--- src/rtl/cmd_responder_if.sv ---
// rtl/cmd_responder_if.sv - command-responder handshake bundle: request, register read port, tx stream
interface cmd_responder_if;
    logic        rd_start;
    logic [5:0]  rd_cmd;
    logic [15:0] rd_len;
    logic        busy;
    logic        reg_read;
    logic [15:0] reg_bytecount;
    logic [7:0]  reg_data_out;
    logic [7:0]  tx_data;
    logic        tx_valid;
    logic        tx_ready;

    modport master (
        input  rd_start, rd_cmd, rd_len, reg_data_out, tx_ready,
        output busy, reg_read, reg_bytecount, tx_data, tx_valid
    );

    modport slave (
        output rd_start, rd_cmd, rd_len, reg_data_out, tx_ready,
        input  busy, reg_read, reg_bytecount, tx_data, tx_valid
    );
endinterface

--- src/rtl/cmd_responder.sv ---
// rtl/cmd_responder.sv - frames read responses (header, length, data) with a prefetching register fetch engine
module cmd_responder #(
    parameter int FIFO_DEPTH = 4
) (
    input  logic             clk_usb,
    input  logic             rst_n,
    cmd_responder_if.master  bus
);
    localparam int AW = $clog2(FIFO_DEPTH);

    typedef enum logic [2:0] {
        S_IDLE,
        S_HDR,
        S_LEN_LO,
        S_LEN_HI,
        S_DATA
    } state_t;

    state_t      state;
    logic        busy_q;
    logic [7:0]  hdr_q;
    logic [15:0] len_q;
    logic [15:0] send_cnt;
    logic [15:0] fetch_cnt;
    logic        fetch_pend;

    logic [7:0]    fifo_mem [FIFO_DEPTH];
    logic [AW-1:0] wr_ptr;
    logic [AW-1:0] rd_ptr;
    logic [AW:0]   fifo_cnt;

    logic          accept;
    logic          hs;
    logic          pop;
    logic          push;
    logic          fetch;
    logic [AW+1:0] credit;
    logic          tx_valid_c;
    logic [7:0]    tx_data_c;

    assign accept = !busy_q && bus.rd_start;

    // tx outputs are a pure mux of state, latched header/length and FIFO storage
    always_comb begin
        tx_valid_c = 1'b0;
        tx_data_c  = 8'h00;
        case (state)
            S_HDR:    begin tx_valid_c = 1'b1; tx_data_c = hdr_q;       end
            S_LEN_LO: begin tx_valid_c = 1'b1; tx_data_c = len_q[7:0];  end
            S_LEN_HI: begin tx_valid_c = 1'b1; tx_data_c = len_q[15:8]; end
            S_DATA:   begin tx_valid_c = (fifo_cnt != '0); tx_data_c = fifo_mem[rd_ptr]; end
            default:  begin tx_valid_c = 1'b0; tx_data_c = 8'h00;       end
        endcase
    end

    assign hs   = tx_valid_c && bus.tx_ready;
    assign pop  = hs && (state == S_DATA);
    assign push = fetch_pend;

    // A pop in this cycle frees a slot, which keeps the stream gap-free even at depth 2
    assign credit = (AW+2)'(fifo_cnt) + (AW+2)'(fetch_pend) - (AW+2)'(pop);
    assign fetch  = busy_q && (fetch_cnt != len_q) && (credit < (AW+2)'(FIFO_DEPTH));

    assign bus.tx_valid      = tx_valid_c;
    assign bus.tx_data       = tx_data_c;
    assign bus.busy          = busy_q;
    assign bus.reg_read      = fetch;
    assign bus.reg_bytecount = fetch_cnt;

    always_ff @(posedge clk_usb or negedge rst_n) begin
        if (!rst_n) begin
            state    <= S_IDLE;
            busy_q   <= 1'b0;
            hdr_q    <= 8'h00;
            len_q    <= 16'h0000;
            send_cnt <= 16'h0000;
        end else begin
            case (state)
                S_IDLE: begin
                    if (bus.rd_start) begin
                        state    <= S_HDR;
                        busy_q   <= 1'b1;
                        hdr_q    <= {2'b10, bus.rd_cmd};
                        len_q    <= bus.rd_len;
                        send_cnt <= 16'h0000;
                    end
                end
                S_HDR:    if (hs) state <= S_LEN_LO;
                S_LEN_LO: if (hs) state <= S_LEN_HI;
                S_LEN_HI: begin
                    if (hs) begin
                        if (len_q != 16'h0000) begin
                            state <= S_DATA;
                        end else begin
                            state  <= S_IDLE;
                            busy_q <= 1'b0;
                        end
                    end
                end
                S_DATA: begin
                    if (hs) begin
                        if (send_cnt == len_q - 16'd1) begin
                            state  <= S_IDLE;
                            busy_q <= 1'b0;
                        end else begin
                            send_cnt <= send_cnt + 16'd1;
                        end
                    end
                end
                default: begin
                    state  <= S_IDLE;
                    busy_q <= 1'b0;
                end
            endcase
        end
    end

    always_ff @(posedge clk_usb or negedge rst_n) begin
        if (!rst_n) begin
            fetch_cnt  <= 16'h0000;
            fetch_pend <= 1'b0;
            wr_ptr     <= '0;
            rd_ptr     <= '0;
            fifo_cnt   <= '0;
        end else if (accept) begin
            fetch_cnt  <= 16'h0000;
            fetch_pend <= 1'b0;
            wr_ptr     <= '0;
            rd_ptr     <= '0;
            fifo_cnt   <= '0;
        end else begin
            fetch_pend <= fetch;
            if (fetch) fetch_cnt <= fetch_cnt + 16'd1;
            if (push)  wr_ptr    <= wr_ptr + AW'(1);
            if (pop)   rd_ptr    <= rd_ptr + AW'(1);
            fifo_cnt <= fifo_cnt + (AW+1)'(push) - (AW+1)'(pop);
        end
    end

    always_ff @(posedge clk_usb) begin
        if (push) fifo_mem[wr_ptr] <= bus.reg_data_out;
    end
endmodule

--- src/flat_wrapper.sv ---
// flat-port wrapper written by rule: the top's interface ports become plain ports
module cmd_responder_flat 
#(
    parameter int FIFO_DEPTH = 4
)
  (clk_usb, rst_n, bus_rd_start, bus_rd_cmd, bus_rd_len, bus_reg_data_out, bus_tx_ready, bus_busy, bus_reg_read, bus_reg_bytecount, bus_tx_data, bus_tx_valid);
  cmd_responder_if bus_i ();
  input  logic clk_usb;
  input  logic rst_n;
  input wire logic [$bits(bus_i.rd_start)-1:0] bus_rd_start;
  input wire logic [$bits(bus_i.rd_cmd)-1:0] bus_rd_cmd;
  input wire logic [$bits(bus_i.rd_len)-1:0] bus_rd_len;
  input wire logic [$bits(bus_i.reg_data_out)-1:0] bus_reg_data_out;
  input wire logic [$bits(bus_i.tx_ready)-1:0] bus_tx_ready;
  output wire logic [$bits(bus_i.busy)-1:0] bus_busy;
  output wire logic [$bits(bus_i.reg_read)-1:0] bus_reg_read;
  output wire logic [$bits(bus_i.reg_bytecount)-1:0] bus_reg_bytecount;
  output wire logic [$bits(bus_i.tx_data)-1:0] bus_tx_data;
  output wire logic [$bits(bus_i.tx_valid)-1:0] bus_tx_valid;
  assign bus_i.rd_start = bus_rd_start;
  assign bus_i.rd_cmd = bus_rd_cmd;
  assign bus_i.rd_len = bus_rd_len;
  assign bus_i.reg_data_out = bus_reg_data_out;
  assign bus_i.tx_ready = bus_tx_ready;
  assign bus_busy = bus_i.busy;
  assign bus_reg_read = bus_i.reg_read;
  assign bus_reg_bytecount = bus_i.reg_bytecount;
  assign bus_tx_data = bus_i.tx_data;
  assign bus_tx_valid = bus_i.tx_valid;
  cmd_responder #(.FIFO_DEPTH(FIFO_DEPTH)) u_core (.clk_usb(clk_usb), .rst_n(rst_n), .bus(bus_i));
endmodule
--- config.mk ---
export PLATFORM = asap7
export DESIGN_NAME = cmd_responder_flat
export DESIGN_NICKNAME = d
export VERILOG_FILES = /design/src/rtl/cmd_responder_if.sv /design/src/rtl/cmd_responder.sv /design/src/flat_wrapper.sv
export SDC_FILE = /design/constraint.sdc
export NUM_CORES = 1
export LEC_CHECK = 0
export ABC_CLOCK_PERIOD_IN_PS = 1480
export BUFFER_PORTS_ARGS = -buffer_cell BUFx2_ASAP7_75t_R
export CAP_MARGIN = 25
export CORE_MARGIN = 1
export CORE_UTILIZATION = 45
export CORNER = WC
export CTS_CLUSTER_SIZE = 40
export DETAILED_ROUTE_END_ITERATION = 8
export SYNTH_ARGS = -nofsm -noshare
export SYNTH_HDL_FRONTEND = slang
export SYNTH_SLANG_ARGS = --single-unit
--- constraint.sdc ---
# times in ps, capacitances in fF
create_clock -name clk_usb -period 1480 [get_ports clk_usb]
set_input_delay 444 -clock clk_usb [delete_from_list [all_inputs] [get_ports clk_usb]]
set_output_delay 444 -clock clk_usb [all_outputs]
set_load 10 [all_outputs]
==> impl_metrics.ini, run 1 <==
[critical_path]
required_ps = 1036
start_kind = input port
path_buf_inv = 3
crit_cells = 11
crit_type = input port to primary output
r2r_slack_ps = 622
timing.rr.start = u_core.state[0]$_DFFE_PN0P_
r2r_cells = 12
rr_endpoint = u_core.bus.reg_bytecount[9]$_DFFE_PN0P_
crit_fanout = 7
crit_arrival_ps = 988
end_kind = primary output
crit_chain = BUFx2 -> AND4x1 -> XNOR2x2 -> OR2x2 -> FAx1 -> XOR2x2 -> NAND2x1 -> OA31x2 -> NAND2x1 -> INVx1 -> BUFx2
critPathSlowestCell = AND4x1
path_delay_family = simple AND/OR/NAND/NOR gates
slowest_delay_ps = 83

[final_layout]
final_cell_mix = AO21x1, DFFASRHQNx1, TIEHIx1
nNetsFinal = 810
area_delta_synth_final_pct = 11.4
drive_above_1_share_pct = 29.2
n_antenna_cell = 0
final_common_cell = AO21x1

[clocking]
cts-root-buf = BUFx4
clk_path_buf_depth = 2
cts.sinks = 99
cts_tree = done
numCtsBuffers = 9
clk_pin_slew_ps = 47
ctsResizeCount = 0
clock_latency_ps = 100
cts.htree.levels = 3
post-cts-setup-buffers = 0
postCtsHoldBufs = 0

[floorplan]
std_cell_rows = 52
die_w_um = 16.2
dieHeight_um = 16.2
num_io_pins = 61
initial_core_util_pct = 45.9
die-area_um2 = 263
core_um2 = 199

[detailed_routing]
drt_first_pass_iters = 4
wl_per_cell_um = 2.28
route.detailed.drc = 0
drt_iter0_drc = 164
viasPerCell = 7.43
m2Wirelength_um = 770
drt_wl_total_um = 2020
drt.antenna.violating_nets = 0
route.m3.wl_um = 1050
vias = 6570
dr_wl_m4_um = 133
dr.max_layer_used = M5

[synthesis]
synth.cell_area_um2 = 91.1
async_reset_ff_share_pct = 67.7
synth_ff_type = DFFASRHQNx1
seq_area_frac_synth_pct = 38.1
ys_seq_elements = 99
synth.distinct_cells = 47
synth.avg_cell_area_um2 = 0.134
synth_warnings = 1
syn_inst = 680

[timing]
hold_violations = 0
finalCritPeriodShare_pct = 96.7
tightest_slew_ps = 249
fin_worst_skew_ps = 7.68
whs_ps = 83.0
relSlewSlack_pct = 22.2
tns_ps = 0
finalSetupViolCount = 0
rsz0062_at_grt = false
report.final.slew_viol_count = 0
max_freq_mhz = 699
fin_crit_ps = 1432

[placed_design]
gp_congestion = 0.584
port_buffers = 60
dp_hpwl_um = 1460

[min_path]
hp-class = flip-flop to flip-flop
worstHoldStart = u_core.hdr_q[7]$_DFFE_PN0P_
hold_end = u_core.hdr_q[7]$_DFFE_PN0P_
min_path_cells = 1

[pwr]
p_leak_nw = 1260
ir_worst_vdd_uv = 748
power.density_nw_per_um2 = 2410

[grt]
grt_usage_pct = 9.36
grt_start_max_net_pins = 40
grt-ovfl-total = 0
grt_pass1_vias = 6127
grt_pass1_wl_um = 3110

[flow_run]
cap_violations = 0

[run_status]
status = complete, no violations
==> where the power goes <==
| part | leakage (nW) | switching, mW | internal [mW] |
|---|---|---|---|
| logic | 955 | 0.0511 | 0.0513 |
| clock network | 61.3 | 0.0236 | 0.0312 |
| registers | 242 | 0.0192 | 0.0668 |
==> how the worst max path moves through the flow <==
stage / startpoint / to / slack [ps]
3_5_place_dp: bus_tx_ready / bus_reg_read / 53
5_1_grt: bus_tx_ready / bus_reg_read / 27
6_report: bus_tx_ready / bus_reg_read / 48
2_1_floorplan: bus_tx_ready / bus_reg_read / 85
4_1_cts: bus_tx_ready / bus_reg_read / 50
3_3_place_gp: bus_tx_ready / bus_reg_read / 66
==> cells by family (layout without fill, tap and decap cells) <==
family                   count (synthesis)  in the layout  synth area share [%]
flip-flops                              99             99                  38.1
AO/OA/AOI/OAI                          185            185                  21.8
XOR/XNOR                                44             44                  7.76
adder cells (fa/ha/maj)                  1              1                 0.224
other                                    1             67                0.0480
AND/OR/NAND/NOR                        240            240                  24.9
buffers and inverters                  110            144                  7.11
==> final cells by class <==
class	instances	area (um^2)
sequential	99	34.7
tap	104	3.03
fill	1059	97.2
multi-input combinational	470	49.8
inverter	64	2.80
clock buffer	13	2.67
clock inverter	3	0.758
timing repair buffer	64	4.68
tie	67	2.93
==> per-stage QoR <==
step	power [mW]	instance area (um^2)	setup WS [ps]	instances	util, %
after floorplan	0.178	94.0	84.6	746	-
after detailed placement	0.191	98.0	52.8	868	49.3
final	0.244	101	48.4	884	51.1
after global routing	0.252	101	27.1	884	51.1
after CTS	0.245	101	50.5	884	51.1
after global placement	0.190	98.0	66.5	868	49.3
==> synthesized netlist by cell type (2+ instances only) <==
| library cell | n | area share (%) |
|---|---|---|
| OR4x2 | 2 | 0.26 |
| AND4x1 | 15 | 1.7 |
| OR4x1 | 10 | 1.1 |
| DFFASRHQNx1 | 67 | 28 |
| NAND3x1 | 4 | 0.70 |
| AND3x1 | 32 | 3.1 |
| OA31x2 | 2 | 0.48 |
| XNOR2x2 | 22 | 3.9 |
| OA211x2 | 22 | 2.8 |
| AND2x2 | 28 | 2.7 |
| AND5x1 | 4 | 0.51 |
| BUFx3 | 6 | 0.58 |
| NOR3x1 | 2 | 0.35 |
| AOI211x1 | 2 | 0.38 |
| AO22x1 | 4 | 0.58 |
| AND4x2 | 2 | 0.26 |
| AO21x1 | 86 | 8.3 |
| OA21x2 | 26 | 2.9 |
| OAI21x1 | 7 | 0.90 |
| BUFx2 | 36 | 2.9 |
| AO32x1 | 2 | 0.26 |
| DFFHQNx1 | 32 | 10 |
| OR2x4 | 2 | 0.26 |
| OAI22x1 | 12 | 1.9 |
| BUFx6f | 2 | 0.32 |
| INVx1 | 64 | 3.1 |
| AND2x4 | 2 | 0.32 |
| AOI21x1 | 10 | 1.3 |
| XOR2x2 | 21 | 3.7 |
| OR3x1 | 21 | 2.0 |
| NOR2x1 | 50 | 4.8 |
| OR2x2 | 13 | 1.2 |
| BUFx4f | 2 | 0.26 |
| AOI221x1 | 2 | 0.45 |
| NAND2x1 | 44 | 4.2 |
| OR5x1 | 5 | 0.64 |
| AOI22x1 | 7 | 1.1 |
==> registers in the layout (all words and copies together) (netlist names), 3 cells and up <==
name and flops:
u_core.hdr_q 7, u_core.bus.reg_bytecount 16, u_core.fifo_cnt 3, u_core.send_cnt 16, u_core.state 3, u_core.fifo_mem 32, u_core.len_q 16
==> worst register-to-register path: stages, from the launching register on <==
cell	delay, ps
DFFASRHQNx1	200
AND2x2	72
AND4x1	82
XNOR2x2	72
OR2x2	41
FAx1	58
XOR2x2	58
NAND2x1	23
OA31x2	66
NAND2x1	24
BUFx2	44
OR4x1	67
AOI21x1	21
==> layer usage <==
metal / up-vias / global-route usage [%]
M1: 2450 / -
M2: 3695 / 21.2
M3: 357 / 19.6
M4: 68 / 1.88
M5: 0 / 2.76
M6: 0 / 0
M7: - / 0
No activity file was read; power rests on OpenSTA's default activity.
==> run 2: changes to the inputs <==
--- a/config.mk
+++ b/config.mk
@@ -5,7 +5,7 @@
 export SDC_FILE = /design/constraint.sdc
 export NUM_CORES = 1
 export LEC_CHECK = 0
-export ABC_CLOCK_PERIOD_IN_PS = 1480
+export ABC_CLOCK_PERIOD_IN_PS = 1700
 export BUFFER_PORTS_ARGS = -buffer_cell BUFx2_ASAP7_75t_R
 export CAP_MARGIN = 25
 export CORE_MARGIN = 1
==> constraint.sdc (replaced) <==
# times in ps, capacitances in fF
create_clock -name clk_usb -period 1700 [get_ports clk_usb]
set_input_delay 510 -clock clk_usb [delete_from_list [all_inputs] [get_ports clk_usb]]
set_output_delay 510 -clock clk_usb [all_outputs]
set_load 10 [all_outputs]
==> run 2 against run 1 <==
  * Cell area is 0.37% lower
  * Clock skew up 1.1 ps
  * Global-route usage fell by 0.14 points
  * Die area stayed put
  * Hold slack got worse by 0.073 ps
  * Largest power group unchanged
  * Sequential power down 13%
  * Critical endpoint unchanged
  * Setup slack better by 57 ps
  * Wire length is 1.0% lower
  * Sequential share of layout area rose by 0.13 points
==> impl_metrics.ini, run 2 (synthesis gave the netlist of run 1 again) <==
[detailed_routing]
drt_wl_total_um = 2000
drt_first_pass_iters = 4
vias = 6524
viasPerCell = 7.39
route.detailed.drc = 0
drt.antenna.violating_nets = 0
wl_per_cell_um = 2.26
drt_iter0_drc = 173

[critical_path]
start_kind = input port
required_ps = 1190
slowest_delay_ps = 82
path_buf_inv = 3
crit_arrival_ps = 1085
end_kind = primary output
critPathSlowestCell = AND4x1
crit_chain = BUFx2 -> AND4x1 -> XNOR2x2 -> OR2x2 -> FAx1 -> XOR2x2 -> NAND2x1 -> OA31x2 -> NAND2x1 -> INVx1 -> BUFx2
crit_fanout = 7
path_delay_family = simple AND/OR/NAND/NOR gates
crit_type = input port to primary output

[clocking]
cts.sinks = 99
ctsResizeCount = 0
post-cts-setup-buffers = 0
cts.htree.levels = 3
cts-root-buf = BUFx4
numCtsBuffers = 9
cts_tree = done
clk_pin_slew_ps = 50
clock_latency_ps = 103
postCtsHoldBufs = 0
clk_path_buf_depth = 2

[pwr]
power_mw = 0.202
power.density_nw_per_um2 = 2000
ir_worst_vdd_uv = 670
p_leak_nw = 1230

[timing]
finalSetupViolCount = 0
relSlewSlack_pct = 22.0
fin_crit_ps = 1595
report.final.slew_viol_count = 0
fin_worst_skew_ps = 8.79
finalCritPeriodShare_pct = 93.8
hold_violations = 0
tightest_slew_ps = 250
tns_ps = 0
rsz0062_at_grt = false
max_freq_mhz = 627

[grt]
grt_pass1_vias = 6030
grt-ovfl-total = 0
grt_start_max_net_pins = 42
grt_usage_pct = 9.22
grt_pass1_wl_um = 3080

[final_layout]
drive_above_1_share_pct = 29.1
fill_cells = 1096
regArea_um2 = 34.7
final_common_cell = AO21x1
nNetsFinal = 809
multiInputGateArea_um2 = 49.8
final_area_um2 = 101
largest_register_ffs = 32
n_antenna_cell = 0
final_cell_mix = AO21x1, DFFASRHQNx1, TIEHIx1
largest-register = u_core.fifo_mem
area_delta_synth_final_pct = 10.9

[floorplan]
std_cell_rows = 52
core_um2 = 199
die-area_um2 = 263
num_io_pins = 61
dieHeight_um = 16.2
initial_core_util_pct = 45.9
die_w_um = 16.2

[placed_design]
port_buffers = 60
dp_hpwl_um = 1430
dpl_cell_area_um2 = 97.9
gp_congestion = 0.583

[min_path]
hp-class = flip-flop to flip-flop

[flow_run]
cap_violations = 0

[run_status]
status = complete, no violations
[run 2: cell count changes in the layout (fill, tap and decap cells not counted)]
cell / before / now
BUFx2: 63 / 62
BUFx24: 4 / 1
CKINVDCx5p33: 1 / 0
CKINVDCx6p67: 0 / 2
CKINVDCx8: 1 / 3
INVx5: 0 / 1
INVx6: 1 / 0
[run 2: layout make-up]
cell class,count,area share (%)
tie cells,67,2.90
multi-input cells,470,49.3
flip-flops and latches,99,34.4
inverters,64,2.77
well taps,104,3.00
clock buffers,10,1.34
clock inverters,6,1.75
repair buffers,63,4.56
[run 2: worst reg2reg max path, stage by stage, from the launching register on]
cell         delay [ps]
DFFASRHQNx1         200
AND2x2               73
AND4x1               80
XNOR2x2              71
OR2x2                42
FAx1                 58
XOR2x2               57
NAND2x1              23
OA31x2               65
AND4x1               77
AND3x1               47
OA21x2               31
[run 2: worst paths after layout]
check	start	to	slack, ps	cells after the start
hold reg to reg	u_core.hdr_q[7]$_DFFE_PN0P_	u_core.hdr_q[7]$_DFFE_PN0P_	83	1
min in group asynchronous	rst_n	u_core.len_q[1]$_DFFE_PN0P_	430	1
setup reg to reg	u_core.state[0]$_DFFE_PN0P_	u_core.bus.reg_bytecount[15]$_DFFE_PN0P_	852	11
hold / removal	u_core.hdr_q[7]$_DFFE_PN0P_	u_core.hdr_q[7]$_DFFE_PN0P_	83	1
setup / recovery	bus_tx_ready	bus_reg_read	105	11
max in group asynchronous	rst_n	u_core.len_q[12]$_DFFE_PN0P_	1070	2
[run 2: routing by layer]
| layer | track usage, % | wire length (um) |
|---|---|---|
| M2 | 20.8 | 780 |
| M3 | 19.3 | 1030 |
| M4 | 2.35 | 134 |
| M5 | 2.20 | 55 |
| M6 | 0 | 0 |
| M7 | 0 | 0 |
[run 2: where the power goes]
part	switching, mW	leakage [nW]	internal, mW	total (mW)
clock network	0.0223	39.8	0.0149	0.0372
logic	0.0442	953	0.0446	0.0898
registers	0.0167	242	0.0582	0.0751
total	0.0832	1230	0.118	0.202
[run 2: per-stage QoR]
| stage | setup WS, ps | cells | util, % | hold slack [ps] |
|---|---|---|---|---|
| floorplan | 173 | 746 | - | 76.2 |
| global placement | 124 | 867 | 49.3 | 81.1 |
| detailed placement | 109 | 867 | 49.3 | 83.3 |
| CTS | 106 | 883 | 50.9 | 82.7 |
| global route | 80.7 | 883 | 50.9 | 84.4 |
| finish | 105 | 883 | 50.9 | 82.9 |
==> run 3: changes to the inputs <==
--- a/config.mk
+++ b/config.mk
@@ -5,6 +5,7 @@
 export SDC_FILE = /design/constraint.sdc
 export NUM_CORES = 1
 export LEC_CHECK = 0
+export ABC_AREA = 1
 export ABC_CLOCK_PERIOD_IN_PS = 1700
 export BUFFER_PORTS_ARGS = -buffer_cell BUFx2_ASAP7_75t_R
 export CAP_MARGIN = 25
@@ -13,6 +14,7 @@
 export CORNER = WC
 export CTS_CLUSTER_SIZE = 40
 export DETAILED_ROUTE_END_ITERATION = 8
+export RECOVER_POWER = 25
 export SYNTH_ARGS = -nofsm -noshare
 export SYNTH_HDL_FRONTEND = slang
 export SYNTH_SLANG_ARGS = --single-unit
==> run 3 against run 2 <==
  * Register-to-register slack worse by 7 ps
  * Sequential share of layout area is 0.93 points lower
  * Via count is 2.8% lower
  * Maximum frequency is 2.3% higher
  * Sequential cell count stayed put
  * Die area is 4.0% higher
  * Largest cell class unchanged
  * Wire length is 3.0% lower
  * Total power is 47% higher
  * Critical path type unchanged
  * Setup slack better by 36 ps
  * Cell area is 2.8% higher
  * Clock skew hardly changed
  * Utilization is 0.72 points lower
==> impl_metrics.ini, run 3 <==
[final_layout]
area_delta_synth_final_pct = 9.09
largest_register_ffs = 32
nNetsFinal = 866
final_common_cell = NAND2x1
largest-register = u_core.fifo_mem
final_cell_mix = NAND2x1, INVx1, AO21x1
drive_above_1_share_pct = 24.5
n_antenna_cell = 0
final_area_um2 = 104

[pwr]
power.density_nw_per_um2 = 2870
ir_worst_vdd_uv = 681
power_mw = 0.298
p_leak_nw = 1010

[placed_design]
dpl_cell_area_um2 = 102
pre_cts_ws_ps = 147
dp_hpwl_um = 1480
port_buffers = 60
gp_congestion = 0.586

[detailed_routing]
m2Wirelength_um = 767
viasPerCell = 6.73
drt_wl_total_um = 1940
drt.antenna.violating_nets = 0
drt_first_pass_iters = 4
route.detailed.drc = 0
vias = 6344
drt_iter0_drc = 104
route.m3.wl_um = 999
dr_wl_m4_um = 112
wl_per_cell_um = 2.06

[critical_path]
slowest_delay_ps = 80
path_delay_family = simple AND/OR/NAND/NOR gates
crit_fanout = 15
crit_chain = BUFx2 -> AND3x1 -> XOR2x2 -> OR2x2 -> FAx1 -> XOR2x2 -> NAND2x1 -> AOI21x1 -> NAND2x2 -> INVx2 -> BUFx2
start_kind = input port
crit_type = input port to primary output
required_ps = 1190
critPathSlowestCell = AND3x1
crit_arrival_ps = 1049
end_kind = primary output
path_buf_inv = 3

[synthesis]
synth.distinct_cells = 38
syn_inst = 732
yosysTopAreaCell = DFFASRHQNx1
synth_commonest_cells = NAND2x1, INVx1, AO21x1
seq_area_frac_synth_pct = 36.5
synth_ff_type = DFFASRHQNx1
synth.avg_cell_area_um2 = 0.130
ys_seq_elements = 99
synth.cell_area_um2 = 95.2
synth_top_area_share_pct = 26.7
synthMostInstantiatedCell = NAND2x1
synth_area_leaders = DFFASRHQNx1, DFFHQNx1, NAND2x1
synth_warnings = 1
async_reset_ff_share_pct = 67.7

[timing]
tns_ps = 0
tightest_slew_ps = 271
report.final.slew_viol_count = 0
fin_crit_ps = 1559
fin_worst_skew_ps = 8.84
relSlewSlack_pct = 15.3
finalCritPeriodShare_pct = 91.7
max_freq_mhz = 642
rsz0062_at_grt = false
hold_violations = 0
setup_ws_ps = 141
finalSetupViolCount = 0

[floorplan]
dieHeight_um = 16.5
die_w_um = 16.5
initial_core_util_pct = 46.0
std_cell_rows = 53
num_io_pins = 61
die-area_um2 = 274
core_um2 = 207

[grt]
grt_usage_pct = 8.62
grt-ovfl-total = 0
grt_pass1_wl_um = 3060
grt_start_max_net_pins = 36
grt_pass1_vias = 5893

[min_path]
hp-class = flip-flop to flip-flop

[run_status]
status = complete, no violations

[clocking]
cts.htree.levels = 3
cts_tree = done
postCtsHoldBufs = 0
clock_latency_ps = 100
ctsResizeCount = 0
cts.sinks = 99
cts-root-buf = BUFx4
clk_path_buf_depth = 2
post-cts-setup-buffers = 0
numCtsBuffers = 9
clk_pin_slew_ps = 49

[flow_run]
cap_violations = 0
[run 3: cell count changes in the layout (fill, tap and decap cells not counted), moves of 12 or more]
cell | before | now
OR2x2 | 13 | 1
OAI21x1 | 7 | 33
OA211x2 | 22 | 0
NAND2x1 | 44 | 95
AOI21x1 | 10 | 26
OA21x2 | 26 | 48
NOR2x1 | 50 | 62
AO21x1 | 86 | 70
OAI22x1 | 12 | 0
INVx1 | 64 | 90
[run 3: cell families (layout without fill, tap and decap cells)]
kind of cell	count (synthesis)	after routing	share of synthesized area [%]
flip-flops	99	99	36.5
buffers and inverters	138	176	8.77
other	1	67	0.0459
XOR/XNOR	35	35	5.93
AO/OA/AOI/OAI	188	188	20.6
adder cells (fa/ha/maj)	1	1	0.214
AND/OR/NAND/NOR	270	270	28.0
[run 3: metal layers]
metal  vias to the layer above  GRT usage (%)  share of wire (%)
M4                          47           1.97                5.8
M1                        2478              -                  -
M3                         250           18.4                 52
M2                        3569           19.2                 40
M7                           -              0                  0
M5                           0           2.24                2.8
M6                           0              0                  0
[run 3: path summary, 6_finish.rpt]
path,start,end,slack [ps],cells after the start
hold / removal,u_core.hdr_q[7]$_DFFE_PN0P_,u_core.hdr_q[7]$_DFFE_PN0P_,82,1
hold reg to reg,u_core.hdr_q[7]$_DFFE_PN0P_,u_core.hdr_q[7]$_DFFE_PN0P_,82,1
setup reg to reg,u_core.state[2]$_DFFE_PN0P_,u_core.bus.reg_bytecount[2]$_DFFE_PN0P_,846,14
min in group asynchronous,rst_n,u_core.send_cnt[4]$_DFFE_PN0P_,449,1
max in group asynchronous,rst_n,u_core.bus.reg_bytecount[13]$_DFFE_PN0P_,1025,2
setup / recovery,bus_tx_ready,bus_reg_read,141,11
[run 3: final cells by class]
type | count | area [um^2]
inverters | 96 | 4.32
clock inverters | 6 | 1.06
fillers | 1109 | 103
repair buffers | 64 | 4.67
tie cells | 67 | 2.93
multi-input cells | 494 | 52.1
clock buffers | 10 | 0.991
well taps | 106 | 3.09
flip-flops and latches | 99 | 34.7
[run 3: through the flow]
step | cells | hold WS, ps | util (%)
3_3_place_gp | 926 | 81.0 | 49.2
2_1_floorplan | 798 | 78.2 | -
5_1_grt | 942 | 85.1 | 50.2
4_1_cts | 942 | 81.5 | 50.2
6_report | 942 | 82.3 | 50.2
3_5_place_dp | 926 | 81.6 | 49.2
[run 3: where the power goes]
group          switching, mW  internal, mW  leakage (nW)
clock network         0.0209        0.0103          28.9
logic                 0.0928        0.0702           743
registers             0.0248        0.0779           242
